Note: the PDK is modified. The flow below ran on ASAP7 with modified .lib files, in which the cells' delays, pin capacitances and power were randomly rescaled. The results are therefore not those of the original ASAP7. The other PDK files (.lef, .gds, wire RC) are unchanged.

File: src/rtl/clkdiv_pkg.sv
// Shared types and constants for the programmable clock divider controller.
package clkdiv_pkg;

  typedef enum logic [1:0] {
    IDLE = 2'd0,
    RUN  = 2'd1,
    PEND = 2'd2
  } state_t;

  // Smallest divisor that still gives a period with both a high and a low phase.
  localparam int unsigned DIV_MIN = 2;

endpackage

File: src/rtl/clkdiv_halfext.sv
// Half-cycle extension stage: delays the rising-edge waveform by half a clk
// cycle and ORs it back in so odd divisors get an exact 50% duty cycle.
module clkdiv_halfext (
  input  logic clk,
  input  logic rst,
  input  logic p,
  input  logic odd,
  output logic out
);

  logic n;

  // The only falling-edge flop in the design; reset is sampled on this edge too.
  always_ff @(negedge clk) begin
    if (!rst) n <= 1'b0;
    else      n <= p;
  end

  assign out = odd ? (p | n) : p;

endmodule

File: src/rtl/clkdiv_sched.sv
// Run-time programmable 50%-duty clock divider with divisor updates applied only
// at period boundaries and stop requests honoured only at the end of a period.
module clkdiv_sched
  import clkdiv_pkg::*;
#(
  parameter int unsigned CW          = 8,
  parameter int unsigned DIV_DEFAULT = 7
) (
  input  logic          clk,
  input  logic          rst,
  input  logic          en,
  input  logic          cfg_valid,
  input  logic [CW-1:0] cfg_div,
  output logic          cfg_ready,
  output logic          cfg_err,
  output logic          out,
  output logic          tick,
  output logic          active
);

  state_t        state, state_d;
  logic [CW-1:0] div_cur, div_cur_d;
  logic [CW-1:0] div_nxt, div_nxt_d;
  logic [CW-1:0] cnt, cnt_d, cnt_nx;
  logic [CW-1:0] half;
  logic          p, p_d;
  logic          tick_d, err_d;
  logic          wrap, xfer, bad, take;

  assign half      = div_cur >> 1;
  assign wrap      = (cnt == div_cur - CW'(1));
  assign cfg_ready = (state != PEND);
  assign xfer      = cfg_valid && cfg_ready;
  assign bad       = (cfg_div < CW'(DIV_MIN));
  assign take      = xfer && !bad;
  assign active    = (state != IDLE);

  always_comb begin
    // NOTE: every signal written here gets a default first, so no path can infer a latch.
    state_d   = state;
    div_cur_d = div_cur;
    div_nxt_d = div_nxt;
    cnt_d     = cnt;
    cnt_nx    = wrap ? '0 : cnt + CW'(1);
    p_d       = p;
    tick_d    = 1'b0;
    err_d     = xfer && bad;

    case (state)
      IDLE: begin
        cnt_d = '0;
        p_d   = 1'b0;
        if (take) div_cur_d = cfg_div;
        if (en) begin
          state_d = RUN;
          p_d     = 1'b1;
          tick_d  = 1'b1;
        end
      end
      RUN, PEND: begin
        cnt_d = cnt_nx;
        p_d   = (cnt_nx < half);
        if (state == PEND && wrap) begin
          div_cur_d = div_nxt;
          state_d   = RUN;
        end
        // An update accepted on the wrap edge itself waits for the following wrap.
        if (state == RUN && take) begin
          div_nxt_d = cfg_div;
          state_d   = PEND;
        end
        if (wrap) begin
          if (en) begin
            tick_d = 1'b1;
          end else begin
            state_d = IDLE;
            cnt_d   = '0;
            p_d     = 1'b0;
            if (state == RUN && take) div_cur_d = cfg_div;
          end
        end
      end
      default: begin
        state_d = IDLE;
        cnt_d   = '0;
        p_d     = 1'b0;
      end
    endcase
  end

  always_ff @(posedge clk) begin
    // NOTE: sequential state uses non-blocking assignments so all flops update together.
    if (!rst) begin
      state   <= IDLE;
      div_cur <= CW'(DIV_DEFAULT);
      div_nxt <= '0;
      cnt     <= '0;
      p       <= 1'b0;
      tick    <= 1'b0;
      cfg_err <= 1'b0;
    end else begin
      state   <= state_d;
      div_cur <= div_cur_d;
      div_nxt <= div_nxt_d;
      cnt     <= cnt_d;
      p       <= p_d;
      tick    <= tick_d;
      cfg_err <= err_d;
    end
  end

  clkdiv_halfext u_halfext (
    .clk (clk),
    .rst (rst),
    .p   (p),
    .odd (div_cur[0]),
    .out (out)
  );

endmodule

File: config.mk
export PLATFORM = asap7
export DESIGN_NAME = clkdiv_sched
export DESIGN_NICKNAME = d
export VERILOG_FILES = /design/src/rtl/clkdiv_pkg.sv /design/src/rtl/clkdiv_halfext.sv /design/src/rtl/clkdiv_sched.sv
export SDC_FILE = /design/constraint.sdc
export NUM_CORES = 1
export LEC_CHECK = 0
export ABC_AREA = 1
export BC_NLDM_LIB_FILES = /design/modified/asap7sc7p5t_AO_RVT_FF_nldm_211120.lib /design/modified/asap7sc7p5t_INVBUF_RVT_FF_nldm_220122.lib /design/modified/asap7sc7p5t_OA_RVT_FF_nldm_211120.lib /design/modified/asap7sc7p5t_SIMPLE_RVT_FF_nldm_211120.lib /design/modified/asap7sc7p5t_SEQ_RVT_FF_nldm_220123.lib
export BUFFER_PORTS_ARGS = -buffer_cell BUFx3_ASAP7_75t_R
export CAP_MARGIN = 10
export CORE_ASPECT_RATIO = 0.7
export CORE_UTILIZATION = 45
export CORNER = BC
export CTS_CLUSTER_SIZE = 8
export DETAILED_ROUTE_END_ITERATION = 7
export PLACE_DENSITY = 0.67
export SYNTH_ARGS = -nofsm -noshare
export SYNTH_HDL_FRONTEND = slang
export SYNTH_SLANG_ARGS = --single-unit
File: constraint.sdc
# times in ps, capacitances in fF
create_clock -name clk -period 560 [get_ports clk]
set_clock_uncertainty 10 [all_clocks]
set_input_delay 0 -clock clk [delete_from_list [all_inputs] [get_ports clk]]
set_output_delay 0 -clock clk [all_outputs]
set_load 0.5 [all_outputs]
File: asap7_excerpts/config.mk
# From asap7/config.mk (excerpt)
# A value set with ?= is a default, which the design's own settings replace.
export DONT_USE_CELLS          = *x1p*_ASAP7* *xp*_ASAP7*
export DONT_USE_CELLS          += SDF* ICG*
export IO_PLACER_H             ?= M4
export IO_PLACER_V             ?= M5
export PLACE_DENSITY ?= 0.60
export MIN_ROUTING_LAYER       ?= M2
export MIN_CLK_ROUTING_LAYER   ?= M4
export MAX_ROUTING_LAYER       ?= M7
File: asap7_excerpts/tech.lef
# From asap7/lef/asap7_tech_1x_201209.lef (excerpt)
LAYER M1
  TYPE ROUTING ;
  DIRECTION VERTICAL ;
  PITCH 0.036 ;
  WIDTH 0.018 ;
END M1
LAYER M2
  TYPE ROUTING ;
  DIRECTION HORIZONTAL ;
  WIDTH 0.018 ;
  PITCH 0.045 0.036 ;
END M2
LAYER M3
  TYPE ROUTING ;
  DIRECTION VERTICAL ;
  PITCH 0.036 ;
  WIDTH 0.018 ;
END M3
LAYER M4
  TYPE ROUTING ;
  DIRECTION HORIZONTAL ;
  PITCH 0.048 ;
  WIDTH 0.024 ;
END M4
LAYER M5
  TYPE ROUTING ;
  DIRECTION VERTICAL ;
  PITCH 0.048 ;
  WIDTH 0.024 ;
END M5
LAYER M6
  TYPE ROUTING ;
  DIRECTION HORIZONTAL ;
  PITCH 0.064 ;
  WIDTH 0.032 ;
END M6
LAYER M7
  TYPE ROUTING ;
  DIRECTION VERTICAL ;
  PITCH 0.064 ;
  WIDTH 0.032 ;
  TYPE ROUTING ;
  DIRECTION VERTICAL ;
END M7
# From asap7/lef/asap7sc7p5t_28_R_1x_220121a.lef (excerpt)
SITE asap7sc7p5t
  CLASS CORE ;
  SIZE 0.054 BY 0.270 ;
END asap7sc7p5t
File: asap7_excerpts/setRC.tcl
# From asap7/setRC.tcl (excerpt)
# Resistance in kohm and capacitance in fF, per um of wire. Final timing uses extracted values instead.
set_layer_rc -layer M2 -resistance 4.62311E-02 -capacitance 1.84542E-01
set_layer_rc -layer M3 -resistance 3.63251E-02 -capacitance 1.53955E-01
set_layer_rc -layer M4 -resistance 2.03083E-02 -capacitance 1.89434E-01
set_layer_rc -layer M5 -resistance 1.93005E-02 -capacitance 1.71593E-01
set_layer_rc -layer M6 -resistance 1.18619E-02 -capacitance 1.76146E-01
set_layer_rc -layer M7 -resistance 1.25311E-02 -capacitance 1.47030E-01
set_wire_rc -signal -resistance 3.23151E-02 -capacitance 1.73323E-01
set_wire_rc -clock -resistance 5.13971E-02 -capacitance 1.44549E-01
File: asap7_excerpts/modified/cells.lib
/* modified .lib: these are not the original PDK's values */
/* An excerpt, not the whole library; the values are the modified ones that the flow read. Cells:
   for some kinds of gate, the type with the most total area after synthesis (run 1). The tables are
   samples, cut to their first index points. All files have the units and conditions of the first.
   Other cells, attributes and tables are omitted. */
/* /design/modified/asap7sc7p5t_AO_RVT_FF_nldm_211120.lib (modified) */
library (asap7sc7p5t_AO_RVT_FF_nldm_211120) {
  delay_model : table_lookup;
  capacitive_load_unit (1,ff);
  leakage_power_unit : "1pW";
  time_unit : "1ps";
  voltage_unit : "1V";
  input_threshold_pct_fall : 50;
  input_threshold_pct_rise : 50;
  nom_voltage : 0.77;
  output_threshold_pct_fall : 50;
  output_threshold_pct_rise : 50;
  slew_lower_threshold_pct_fall : 10;
  slew_lower_threshold_pct_rise : 10;
  slew_upper_threshold_pct_fall : 90;
  slew_upper_threshold_pct_rise : 90;
  lu_table_template (delay_template_7x7_x1) {
    variable_1 : input_net_transition;
    variable_2 : total_output_net_capacitance;
  }
  cell (AOI21x1_ASAP7_75t_R) {
    area : 0.11664;
    leakage_power () {
      value : 82.4085;
    }
    pin (Y) {
      direction : output;
      function : "(!A1 * !B) + (!A2 * !B)";
      timing () {
        related_pin : "A1";
        timing_sense : negative_unate;
        timing_type : combinational;
        cell_rise (delay_template_7x7_x1) {
          index_1 ("5, 10, 20");
          index_2 ("0.36, 0.72, 1.44");
          values ( \
            "10.683, 12.5378, 16.072", \
            "12.3659, 14.428, 18.0233", \
            "14.6685, 17.0429, 21.2818" \
          );
        }
      }
    }
    pin (A1) {
      direction : input;
      capacitance : 1.27698;
    }
    pin (A2) {
      direction : input;
      capacitance : 1.12246;
    }
    pin (B) {
      direction : input;
      capacitance : 1.27887;
    }
  }
}
/* /design/modified/asap7sc7p5t_INVBUF_RVT_FF_nldm_220122.lib (modified) */
library (asap7sc7p5t_INVBUF_RVT_FF_nldm_211120) {
  lu_table_template (delay_template_7x7_x1) {
    variable_1 : input_net_transition;
    variable_2 : total_output_net_capacitance;
  }
  cell (BUFx2_ASAP7_75t_R) {
    area : 0.0729;
    leakage_power () {
      value : 130.468;
    }
    pin (Y) {
      direction : output;
      function : "A";
      timing () {
        related_pin : "A";
        timing_sense : positive_unate;
        timing_type : combinational;
        cell_rise (delay_template_7x7_x1) {
          index_1 ("5, 10");
          index_2 ("1.44, 2.88");
          values ( \
            "18.0945, 21.3556", \
            "20.2687, 23.5215" \
          );
        }
      }
    }
    pin (A) {
      direction : input;
      capacitance : 0.744384;
    }
  }
  cell (INVx1_ASAP7_75t_R) {
    area : 0.04374;
    leakage_power () {
      value : 31.9639;
    }
    pin (Y) {
      direction : output;
      function : "!A";
      timing () {
        related_pin : "A";
        timing_sense : negative_unate;
        timing_type : combinational;
        cell_rise (delay_template_7x7_x1) {
          index_1 ("5, 10, 20");
          index_2 ("0.72, 1.44, 2.88");
          values ( \
            "8.7517, 12.0794, 18.5956", \
            "11.2422, 14.9131, 21.3999", \
            "14.7668, 19.6428, 27.3263" \
          );
        }
      }
    }
    pin (A) {
      direction : input;
      capacitance : 0.868319;
    }
  }
}
/* /design/modified/asap7sc7p5t_OA_RVT_FF_nldm_211120.lib (modified) */
library (asap7sc7p5t_OA_RVT_FF_nldm_211120) {
  lu_table_template (delay_template_7x7_x1) {
    variable_1 : input_net_transition;
    variable_2 : total_output_net_capacitance;
  }
  power_lut_template (power_template_7x7_x1) {
    variable_1 : input_transition_time;
    variable_2 : total_output_net_capacitance;
  }
  cell (OAI21x1_ASAP7_75t_R) {
    area : 0.11664;
    leakage_power () {
      value : 84.2486;
    }
    pin (Y) {
      direction : output;
      function : "(!A1 * !A2) + (!B)";
      timing () {
        related_pin : "A1";
        timing_sense : negative_unate;
        timing_type : combinational;
        cell_rise (delay_template_7x7_x1) {
          index_1 ("5, 10, 20");
          index_2 ("0.72, 1.44");
          values ( \
            "9.22516, 11.5434", \
            "11.0467, 13.3286", \
            "14.0867, 16.9091" \
          );
        }
      }
      internal_power () {
        related_pin : "B";
        when : "(!A1 * A2)";
        rise_power (power_template_7x7_x1) {
          index_1 ("5, 10, 20");
          index_2 ("0.72, 1.44, 2.88");
          values ( \
            "0.385565, 0.39302, 0.403389", \
            "0.376633, 0.381131, 0.390637", \
            "0.376739, 0.380154, 0.383711" \
          );
        }
      }
    }
    pin (A1) {
      direction : input;
      capacitance : 1.84642;
    }
    pin (A2) {
      direction : input;
      capacitance : 1.60759;
    }
    pin (B) {
      direction : input;
      capacitance : 2.05455;
    }
  }
}
/* /design/modified/asap7sc7p5t_SIMPLE_RVT_FF_nldm_211120.lib (modified) */
library (asap7sc7p5t_SIMPLE_RVT_FF_nldm_250407) {
  lu_table_template (delay_template_7x7) {
    variable_1 : input_net_transition;
    variable_2 : total_output_net_capacitance;
  }
  power_lut_template (power_template_7x7) {
    variable_1 : input_transition_time;
    variable_2 : total_output_net_capacitance;
  }
  cell (AND2x2_ASAP7_75t_R) {
    area : 0.08748;
    cell_leakage_power : 75.8533;
    leakage_power () {
      value : 75.8533;
    }
    pin (Y) {
      direction : output;
      function : "(A * B)";
      timing () {
        related_pin : "A";
        timing_sense : positive_unate;
        timing_type : combinational;
        cell_rise (delay_template_7x7) {
          index_1 ("5, 10");
          index_2 ("1.44, 2.88");
          values ( \
            "19.2043, 22.4927", \
            "20.4862, 23.7714" \
          );
        }
      }
    }
    pin (A) {
      direction : input;
      capacitance : 0.599459;
    }
    pin (B) {
      direction : input;
      capacitance : 0.611632;
    }
  }
  cell (MAJx2_ASAP7_75t_R) {
    area : 0.13122;
    cell_leakage_power : 112.526;
    leakage_power () {
      value : 112.526;
    }
    pin (Y) {
      direction : output;
      function : "(A * B) + (A * C) + (B * C)";
      timing () {
        related_pin : "A";
        timing_sense : positive_unate;
        timing_type : combinational;
        cell_rise (delay_template_7x7) {
          index_1 ("5, 10");
          index_2 ("1.44, 2.88, 5.76");
          values ( \
            "17.2482, 19.9167, 24.4818", \
            "18.7472, 21.4116, 25.9656" \
          );
        }
      }
    }
    pin (A) {
      direction : input;
      capacitance : 0.673291;
    }
    pin (B) {
      direction : input;
      capacitance : 1.27571;
    }
    pin (C) {
      direction : input;
      capacitance : 1.0986;
    }
  }
  cell (NAND2x1_ASAP7_75t_R) {
    area : 0.08748;
    cell_leakage_power : 93.4692;
    leakage_power () {
      value : 93.4692;
    }
    pin (Y) {
      direction : output;
      function : "(!A) + (!B)";
      timing () {
        related_pin : "A";
        timing_sense : negative_unate;
        timing_type : combinational;
        cell_rise (delay_template_7x7) {
          index_1 ("5, 10, 20");
          index_2 ("0.72, 1.44, 2.88");
          values ( \
            "8.45288, 10.6353, 14.8777", \
            "10.2394, 12.4349, 16.7062", \
            "13.4008, 16.0131, 20.4528" \
          );
        }
      }
      internal_power () {
        related_pin : "B";
        rise_power (power_template_7x7) {
          index_1 ("5, 10, 20");
          index_2 ("0.72, 1.44, 2.88");
          values ( \
            "0.225323, 0.246351, 0.265591", \
            "0.205508, 0.223752, 0.244972", \
            "0.198503, 0.209417, 0.224059" \
          );
        }
      }
    }
    pin (A) {
      direction : input;
      capacitance : 1.59689;
    }
    pin (B) {
      direction : input;
      capacitance : 1.59921;
    }
  }
  cell (NOR2x1_ASAP7_75t_R) {
    area : 0.08748;
    cell_leakage_power : 74.3141;
    leakage_power () {
      value : 74.3141;
    }
    pin (Y) {
      direction : output;
      function : "(!A * !B)";
      timing () {
        related_pin : "A";
        timing_sense : negative_unate;
        timing_type : combinational;
        cell_rise (delay_template_7x7) {
          index_1 ("5, 10");
          index_2 ("0.72, 1.44");
          values ( \
            "10.0907, 12.9001", \
            "11.9032, 14.8023" \
          );
        }
      }
    }
    pin (A) {
      direction : input;
      capacitance : 1.547;
    }
    pin (B) {
      direction : input;
      capacitance : 1.56795;
    }
  }
  cell (OR2x2_ASAP7_75t_R) {
    area : 0.08748;
    cell_leakage_power : 131.363;
    leakage_power () {
      value : 131.363;
    }
    pin (Y) {
      direction : output;
      function : "(A) + (B)";
      timing () {
        related_pin : "A";
        timing_sense : positive_unate;
        timing_type : combinational;
        cell_rise (delay_template_7x7) {
          index_1 ("5, 10");
          index_2 ("1.44, 2.88, 5.76");
          values ( \
            "15.5692, 18.1365, 22.6623", \
            "17.2704, 19.831, 24.3652" \
          );
        }
      }
    }
    pin (A) {
      direction : input;
      capacitance : 0.706166;
    }
    pin (B) {
      direction : input;
      capacitance : 0.703612;
    }
  }
  cell (XOR2x2_ASAP7_75t_R) {
    area : 0.16038;
    cell_leakage_power : 200.304;
    leakage_power () {
      value : 200.304;
    }
    pin (Y) {
      direction : output;
      function : "(A * !B) + (!A * B)";
      timing () {
        related_pin : "A";
        timing_sense : non_unate;
        timing_type : combinational;
        cell_rise (delay_template_7x7) {
          index_1 ("5, 10");
          index_2 ("1.44, 2.88, 5.76");
          values ( \
            "42.2476, 46.9759, 55.0247", \
            "44.9312, 49.667, 57.7143" \
          );
        }
      }
    }
    pin (A) {
      direction : input;
      capacitance : 1.42403;
    }
    pin (B) {
      direction : input;
      capacitance : 1.54689;
    }
  }
}
/* /design/modified/asap7sc7p5t_SEQ_RVT_FF_nldm_220123.lib (modified) */
library (asap7sc7p5t_SEQ_RVT_FF_nldm_220123) {
  lu_table_template (delay_template_7x7) {
    variable_1 : input_net_transition;
    variable_2 : total_output_net_capacitance;
  }
  power_lut_template (passive_power_template_7x1) {
    variable_1 : input_transition_time;
  }
  cell (DFFHQNx1_ASAP7_75t_R) {
    area : 0.2916;
    leakage_power () {
      value : 146.177;
    }
    pin (QN) {
      direction : output;
      function : "IQN";
      timing () {
        related_pin : "CLK";
        timing_sense : non_unate;
        timing_type : rising_edge;
        cell_rise (delay_template_7x7) {
          index_1 ("5, 10, 20");
          index_2 ("0.72, 1.44, 2.88");
          values ( \
            "33.4174, 36.7153, 42.1076", \
            "34.9745, 38.2331, 43.6315", \
            "37.5128, 40.8128, 46.204" \
          );
        }
      }
    }
    pin (CLK) {
      direction : input;
      capacitance : 0.53245;
      internal_power () {
        when : "(!D * !QN)";
        fall_power (passive_power_template_7x1) {
          index_1 ("5, 10, 20");
          values ( \
            "0.744537, 0.738527, 0.733178" \
          );
        }
      }
    }
    pin (D) {
      direction : input;
      capacitance : 0.633777;
    }
    ff (IQN,IQNN) {
      clocked_on : "CLK";
      next_state : "!D";
    }
  }
}
# results with the modified .lib
# Cells and area after synthesis (run 1), for the excerpt's cell types
[synth_cell_usage]
columns = ["cell", "count", "area_um2"]
rows = [
  ["DFFHQNx1", 29, 8.456],
  ["NAND2x1", 45, 3.937],
  ["OAI21x1", 16, 1.866],
  ["NOR2x1", 18, 1.575],
  ["INVx1", 33, 1.443],
  ["XOR2x2", 7, 1.123],
  ["AND2x2", 12, 1.050],
  ["AOI21x1", 8, 0.933],
  ["BUFx2", 6, 0.437],
  ["OR2x2", 5, 0.437],
  ["MAJx2", 3, 0.394],
  ["types not in the excerpt (19)", 71, 8.136],
  ["total", 253, 29.787],
]

# results with the modified .lib
==> impl_metrics.env, run 1 <==
export IMPL_outcome="finished, final reports clean"
export IMPL_cp_end_kind="flop"
export IMPL_ctsHtreeMaxLevel=2
export IMPL_synth_seq_area_share_pct=29.4
export IMPL_synth_main_ff_cell="DFFHQNx1"
export IMPL_grtUsagem2_pct=17.3
export IMPL_fin_nets=315
export IMPL_clock_path_buffers=2
export IMPL_syn_inst=253
export IMPL_async_flop_share_pct=0
export IMPL_cellPowerDensity_nw_per_um2=6360
export IMPL_critPathTopFamily="simple AND/OR/NAND/NOR gates"
export IMPL_leakage_nw=25.9
export IMPL_syn_area_sq_um=29.8
export IMPL_cts_sinks=30
export IMPL_fin_crit_sh_pct=91.0
export IMPL_gp_congestion=0.552
export IMPL_dr_pass1_iters=4
export IMPL_hold_class="in -> reg"
export IMPL_power_mw=0.223
export IMPL_multiInputGateArea_sq_um=18.4
export IMPL_ys_seq_elements=30
export IMPL_start_kind="flop"
export IMPL_grt_ovfl_total=0
export IMPL_rows=24
export IMPL_die_w_microns=11.7
export IMPL_die_area_sq_um=103
export IMPL_ir_worst_vdd_mv=2.36
export IMPL_vias=2161
export IMPL_n_antenna_cell=0
export IMPL_cts_setup_buffers=0
export IMPL_critical_path_buf_inv_count=2
export IMPL_setup_ws_ps=50.4
export IMPL_vias_per_cell=6.14
export IMPL_grt_pass1_wl_microns=874
export IMPL_finalMaxSlewViolations=0
export IMPL_wl_microns=535
export IMPL_worst_ep_required_time_ps=597
export IMPL_seqCellArea_sq_um=8.75
export IMPL_num_fill_cells=329
export IMPL_criticalPathCategory="reg -> reg"
export IMPL_layout_drive_gt1_share_pct=40.1
export IMPL_path_common_cell="NAND2x1"
export IMPL_ctsResizeCount=0
export IMPL_cp_cell_sequence="NAND2x2 -> NAND2x1 -> NAND2x1 -> NAND2x1 -> NAND2x1 -> NAND2x1 -> NOR2x1 -> NAND3x1 -> NOR2x1 -> INVx2 -> AOI21x1 -> BUFx4f -> NAND2x1 -> OA211x2"
export IMPL_gr_usage_m4_pct=2.24
export IMPL_area_delta_synth_final_pct=17.9
export IMPL_ys_warn_count=1
export IMPL_rsz0062_at_grt="no"
export IMPL_initial_core_util_pct=47.6
export IMPL_critPathArrivalTime_ps=546
export IMPL_syn_num_nets=265
export IMPL_grtUsagem3_pct=11.4
export IMPL_root_buffer="BUFx2"
export IMPL_die_h_microns=8.81
export IMPL_track_usage_pct=6.73
export IMPL_slew_headroom_pct=59.0
export IMPL_cpPeakStageDelay_ps=75
export IMPL_cts_buffers=5
export IMPL_setup_tns_ps=0
export IMPL_crit_fanout=8
export IMPL_drc_errors=0
export IMPL_cts_tree="done"
export IMPL_placeableCoreArea_sq_um=62.6
export IMPL_hpwl_microns=410
export IMPL_routedWlPerCell_microns=1.52
export IMPL_synth_cell_type_count=30
export IMPL_placed_cell_area_sq_um=32.0
export IMPL_clk_pin_slew_ps=32
export IMPL_grt_max_degree=18
export IMPL_setup_viol=0
export IMPL_drt_iter0_drc=22
export IMPL_ant_nets=0
export IMPL_whs_ps=6.94
export IMPL_hold_viol_final=0
export IMPL_design_area_sq_um=35.1
export IMPL_avgSynthCellArea_sq_um=0.118
export IMPL_finalCriticalPeriod_ps=510
export IMPL_grt_pass1_vias=1965
export IMPL_insertion_delay_ps=57
export IMPL_max_freq_mhz=1960
export IMPL_numPortBuffers=16
export IMPL_drv_cap=0
export IMPL_cp_slowest_cell="AOI21x1"
export IMPL_pre_cts_slack_ps=46.5
export IMPL_worstMarginPinSlew_ps=131
export IMPL_num_io_pins=17
export IMPL_busiest_layer="M2"
-- synth_stat cells, drive strengths merged, types with 3 or more instances --
master | n | share of area (%)
NAND2 | 46 | 14
INV | 37 | 5.7
DFFHQN | 29 | 28
NOR2 | 18 | 5.3
OAI21 | 16 | 6.3
OA21 | 15 | 5.1
AND2 | 12 | 3.5
OA211 | 11 | 4.3
BUF | 10 | 3.1
AND3 | 9 | 2.6
NAND3 | 9 | 4.8
AOI21 | 8 | 3.1
XOR2 | 7 | 3.8
OR2 | 5 | 1.5
OR3 | 5 | 1.5
AO21 | 3 | 0.88
AO22 | 3 | 1.3
MAJ | 3 | 1.3
OR4 | 3 | 1.0
-- cell usage in the layout, fill, tap and decap left out, types with 3 or more instances in the layout --
cell type  count
DFFHQNx1      29
OR4x1          3
BUFx3         20
XOR2x2         7
AO22x1         3
NAND2x1       45
NOR2x1        18
MAJx2          3
NAND3x1        9
OR2x2          5
OA21x2        15
AND3x1         9
INVx1         33
AOI21x1        8
AO21x1         3
BUFx2         38
OAI21x1       16
OA211x2       11
OR3x1          4
AND2x2        12
INVx2          4
-- path summary, 6_finish.rpt --
check | from | endpoint | slack (ps) | depth (start not counted)
setup / recovery | div_cur[1] | div_cur[6] | 50 | 14
hold / removal | rst | state[0] | 7 | 4
setup reg to reg | div_cur[1] | div_cur[6] | 50 | 14
hold reg to reg | div_cur[2] | div_cur[2] | 45 | 1
-- power breakdown --
| part | leakage, nW | total [mW] | switching, mW | internal, mW |
|---|---|---|---|---|
| Sequential | 4.67 | 0.101 | 0.0103 | 0.0904 |
| Clock | 0.652 | 0.0465 | 0.0307 | 0.0158 |
| Combinational | 20.6 | 0.0762 | 0.0463 | 0.0299 |
-- metal layers --
metal | vias up | part of all wire (%) | wire length (microns)
M1 | 917 | - | -
M2 | 1125 | 48 | 255
M3 | 102 | 42 | 225
M4 | 17 | 7.3 | 39
M5 | 0 | 2.8 | 15
M6 | 0 | 0 | 0
M7 | - | 0 | 0
-- kinds of logic after synthesis --
| kind of cell | count (synthesis) | share of synthesized area [%] |
|---|---|---|
| simple gates | 108 | 34.4 |
| compound gates | 57 | 21.8 |
| buf+inv | 47 | 8.86 |
| flops | 30 | 29.4 |
| xor+xnor | 8 | 4.31 |
| fa+ha+maj | 3 | 1.32 |
-- metrics by stage --
stage | std cells | utilization [%]
floorplan | 253 | -
global placement | 311 | 51.1
detailed placement | 311 | 51.1
CTS | 351 | 55.9
global route | 352 | 56.1
finish | 352 | 56.1
-- registers in the layout, indices dropped and copies added (netlist names) --
signal       count
cfg_err          1
cnt              8
div_cur          8
div_nxt          8
p                1
state            2
tick             1
u_halfext.n      1
-- area by class of cell --
class | count | share of cell area [%]
repair buffers | 53 | 12.0
multi-input cells | 176 | 52.4
inverters | 37 | 4.86
clock inverters | 1 | 0.166
well taps | 48 | 3.99
clock buffers | 7 | 1.74
flip-flops and latches | 30 | 24.9
-- timing repair --
item,4_1_cts,5_1_grt
hold endpoints to repair,21,0
hold buffers,32,0
setup endpoints to repair,0,0
-- worst min-delay path, cell delays in order --
cell and delay, ps:
BUFx2 15, BUFx3 32, OA21x2 23, AND3x1 15
No activity file was read; power rests on OpenSTA's default activity.
==> run 2: changes to the inputs <==
BUFFER_PORTS_ARGS = -buffer_cell BUFx2_ASAP7_75t_R   (was -buffer_cell BUFx3_ASAP7_75t_R)
CTS_CLUSTER_DIAMETER = 40   (was not set)
# results with the modified .lib
==> impl_metrics.env, run 2 (synthesized netlist as in run 1, its figures left out) <==
export IMPL_hold_path_depth=3
export IMPL_multiInputGateArea_sq_um=18.4
export IMPL_cts_tree="done"
export IMPL_wl_microns=526
export IMPL_cts_sinks=30
export IMPL_cts_setup_buffers=0
export IMPL_wl_m2_microns=245
export IMPL_ctsHtreeMaxLevel=2
export IMPL_power_frac_clock_pct=20.7
export IMPL_finalMaxSlewViolations=0
export IMPL_die_w_microns=11.7
export IMPL_num_io_pins=17
export IMPL_ctsResizeCount=0
export IMPL_fin_nets=314
export IMPL_gp_congestion=0.556
export IMPL_grt_ovfl_total=0
export IMPL_seqPwrFrac_pct=45.3
export IMPL_initial_core_util_pct=47.6
export IMPL_routedWlPerCell_microns=1.50
export IMPL_clk_pin_slew_ps=32
export IMPL_switching_share_pct=38.5
export IMPL_dr_pass1_iters=4
export IMPL_reg2reg_slack_ps=64
export IMPL_cts_buffers=5
export IMPL_critPathArrivalTime_ps=532
export IMPL_reg2reg_depth=14
export IMPL_m4_length_microns=47
export IMPL_fin_crit_sh_pct=88.6
export IMPL_die_area_sq_um=103
export IMPL_grt_pass1_wl_microns=862
export IMPL_slew_headroom_pct=63.2
export IMPL_die_h_microns=8.81
export IMPL_setup_tns_ps=0
export IMPL_numPortBuffers=16
export IMPL_criticalPathCategory="reg -> reg"
export IMPL_start_kind="flop"
export IMPL_grt_max_degree=18
export IMPL_max_freq_mhz=2020
export IMPL_ant_nets=0
export IMPL_pwr_share_comb_pct=34.0
export IMPL_whs_ps=2.37
export IMPL_cts_hold_buf=31
export IMPL_drc_errors=0
export IMPL_final_common_cell="BUFx2"
export IMPL_placed_cells=311
export IMPL_rows=24
export IMPL_hold_viol_final=0
export IMPL_final_cell_mix="54 x BUFx2, 45 x NAND2x1, 33 x INVx1"
export IMPL_worstMarginPinSlew_ps=118
export IMPL_layout_drive_gt1_share_pct=39.9
export IMPL_setup_viol=0
export IMPL_area_delta_synth_final_pct=17.0
export IMPL_seqCellArea_sq_um=8.75
export IMPL_clock_path_buffers=2
export IMPL_ir_worst_vdd_mv=2.01
export IMPL_hpwl_microns=407
export IMPL_stdcell_count=351
export IMPL_num_fill_cells=331
export IMPL_wl_m3_microns=219
export IMPL_vias=2196
export IMPL_finalCriticalPeriod_ps=496
export IMPL_insertion_delay_ps=57
export IMPL_crit_fanout=9
export IMPL_placeableCoreArea_sq_um=62.6
export IMPL_vias_per_cell=6.26
export IMPL_outcome="finished, final reports clean"
export IMPL_worst_ep_required_time_ps=596
export IMPL_n_antenna_cell=0
export IMPL_fin_util_pct=55.7
export IMPL_drv_cap=0
export IMPL_cellPowerDensity_nw_per_um2=6360
export IMPL_drt_iter0_drc=46
export IMPL_hold_class="in -> reg"
export IMPL_grt_pass1_vias=2005
export IMPL_leakage_nw=25.3
export IMPL_switching_power_mw=0.0854
export IMPL_root_buffer="BUFx2"
export IMPL_rsz0062_at_grt="no"
export IMPL_cp_end_kind="flop"
export IMPL_p_int_mw=0.136
export IMPL_reg_top3="cnt (8), div_cur (8), div_nxt (8)"
export IMPL_track_usage_pct=6.50
run 2: changes by cell type in the layout (fill, tap and decap cells not counted):
| cell | change |
|---|---|
| BUFx2 | +16 |
| BUFx4f | -1 |
| BUFx6f | +1 |
| BUFx3 | -16 |
| INVx2 | -1 |
run 2: worst paths after layout:
kind / from / to
max reg2reg: div_cur[1] / div_cur[7]
min reg2reg: div_cur[2] / div_cur[2]
max: div_cur[1] / div_cur[7]
min: rst / state[1]
run 2: power by group through the flow:
stage,combinational [mW],sequential [mW],clock (mW)
finish,0.0753,0.101,0.0459
floorplan,0.0685,0.0989,0
detailed placement,0.0706,0.104,0
global route,0.0782,0.101,0.0495
global placement,0.0706,0.104,0
CTS,0.0748,0.101,0.0471
run 2: layout make-up:
class / count / area share, %
Clock buffer: 8 / 1.97
Tap cell: 48 / 4.02
Sequential cell: 30 / 25.1
Multi-Input combinational cell: 176 / 52.8
Timing Repair Buffer: 52 / 11.3
Inverter: 37 / 4.89
run 2: worst max-delay path, cell delays in order, from the launching register on:
cell	delay, ps
DFFHQNx1	72
NAND2x2	32
NAND2x1	30
NAND2x1	14
NAND2x1	15
NAND2x1	12
NAND2x1	16
NOR2x1	20
NAND3x1	26
NOR2x1	31
INVx2	43
AOI21x1	71
BUFx6f	48
NAND2x1	15
OA211x2	25
run 2: stage by stage:
stage	power (mW)	worst slack, ps	cell area (sq um)
floorplan	0.167	80.8	29.8
detailed placement	0.174	48.6	31.8
global placement	0.174	52.5	31.8
finish	0.222	63.9	34.9
global route	0.229	50.8	34.9
CTS	0.223	43.9	34.7
run 2: layer usage:
| layer | part of all wire [%] | vias to the layer above | track usage, % |
|---|---|---|---|
| M7 | 0 | - | 0 |
| M6 | 0 | 0 | 0 |
| M5 | 2.7 | 0 | 1.61 |
| M4 | 8.9 | 19 | 2.28 |
| M3 | 42 | 111 | 11.0 |
| M2 | 47 | 1151 | 16.9 |
| M1 | - | 915 | - |
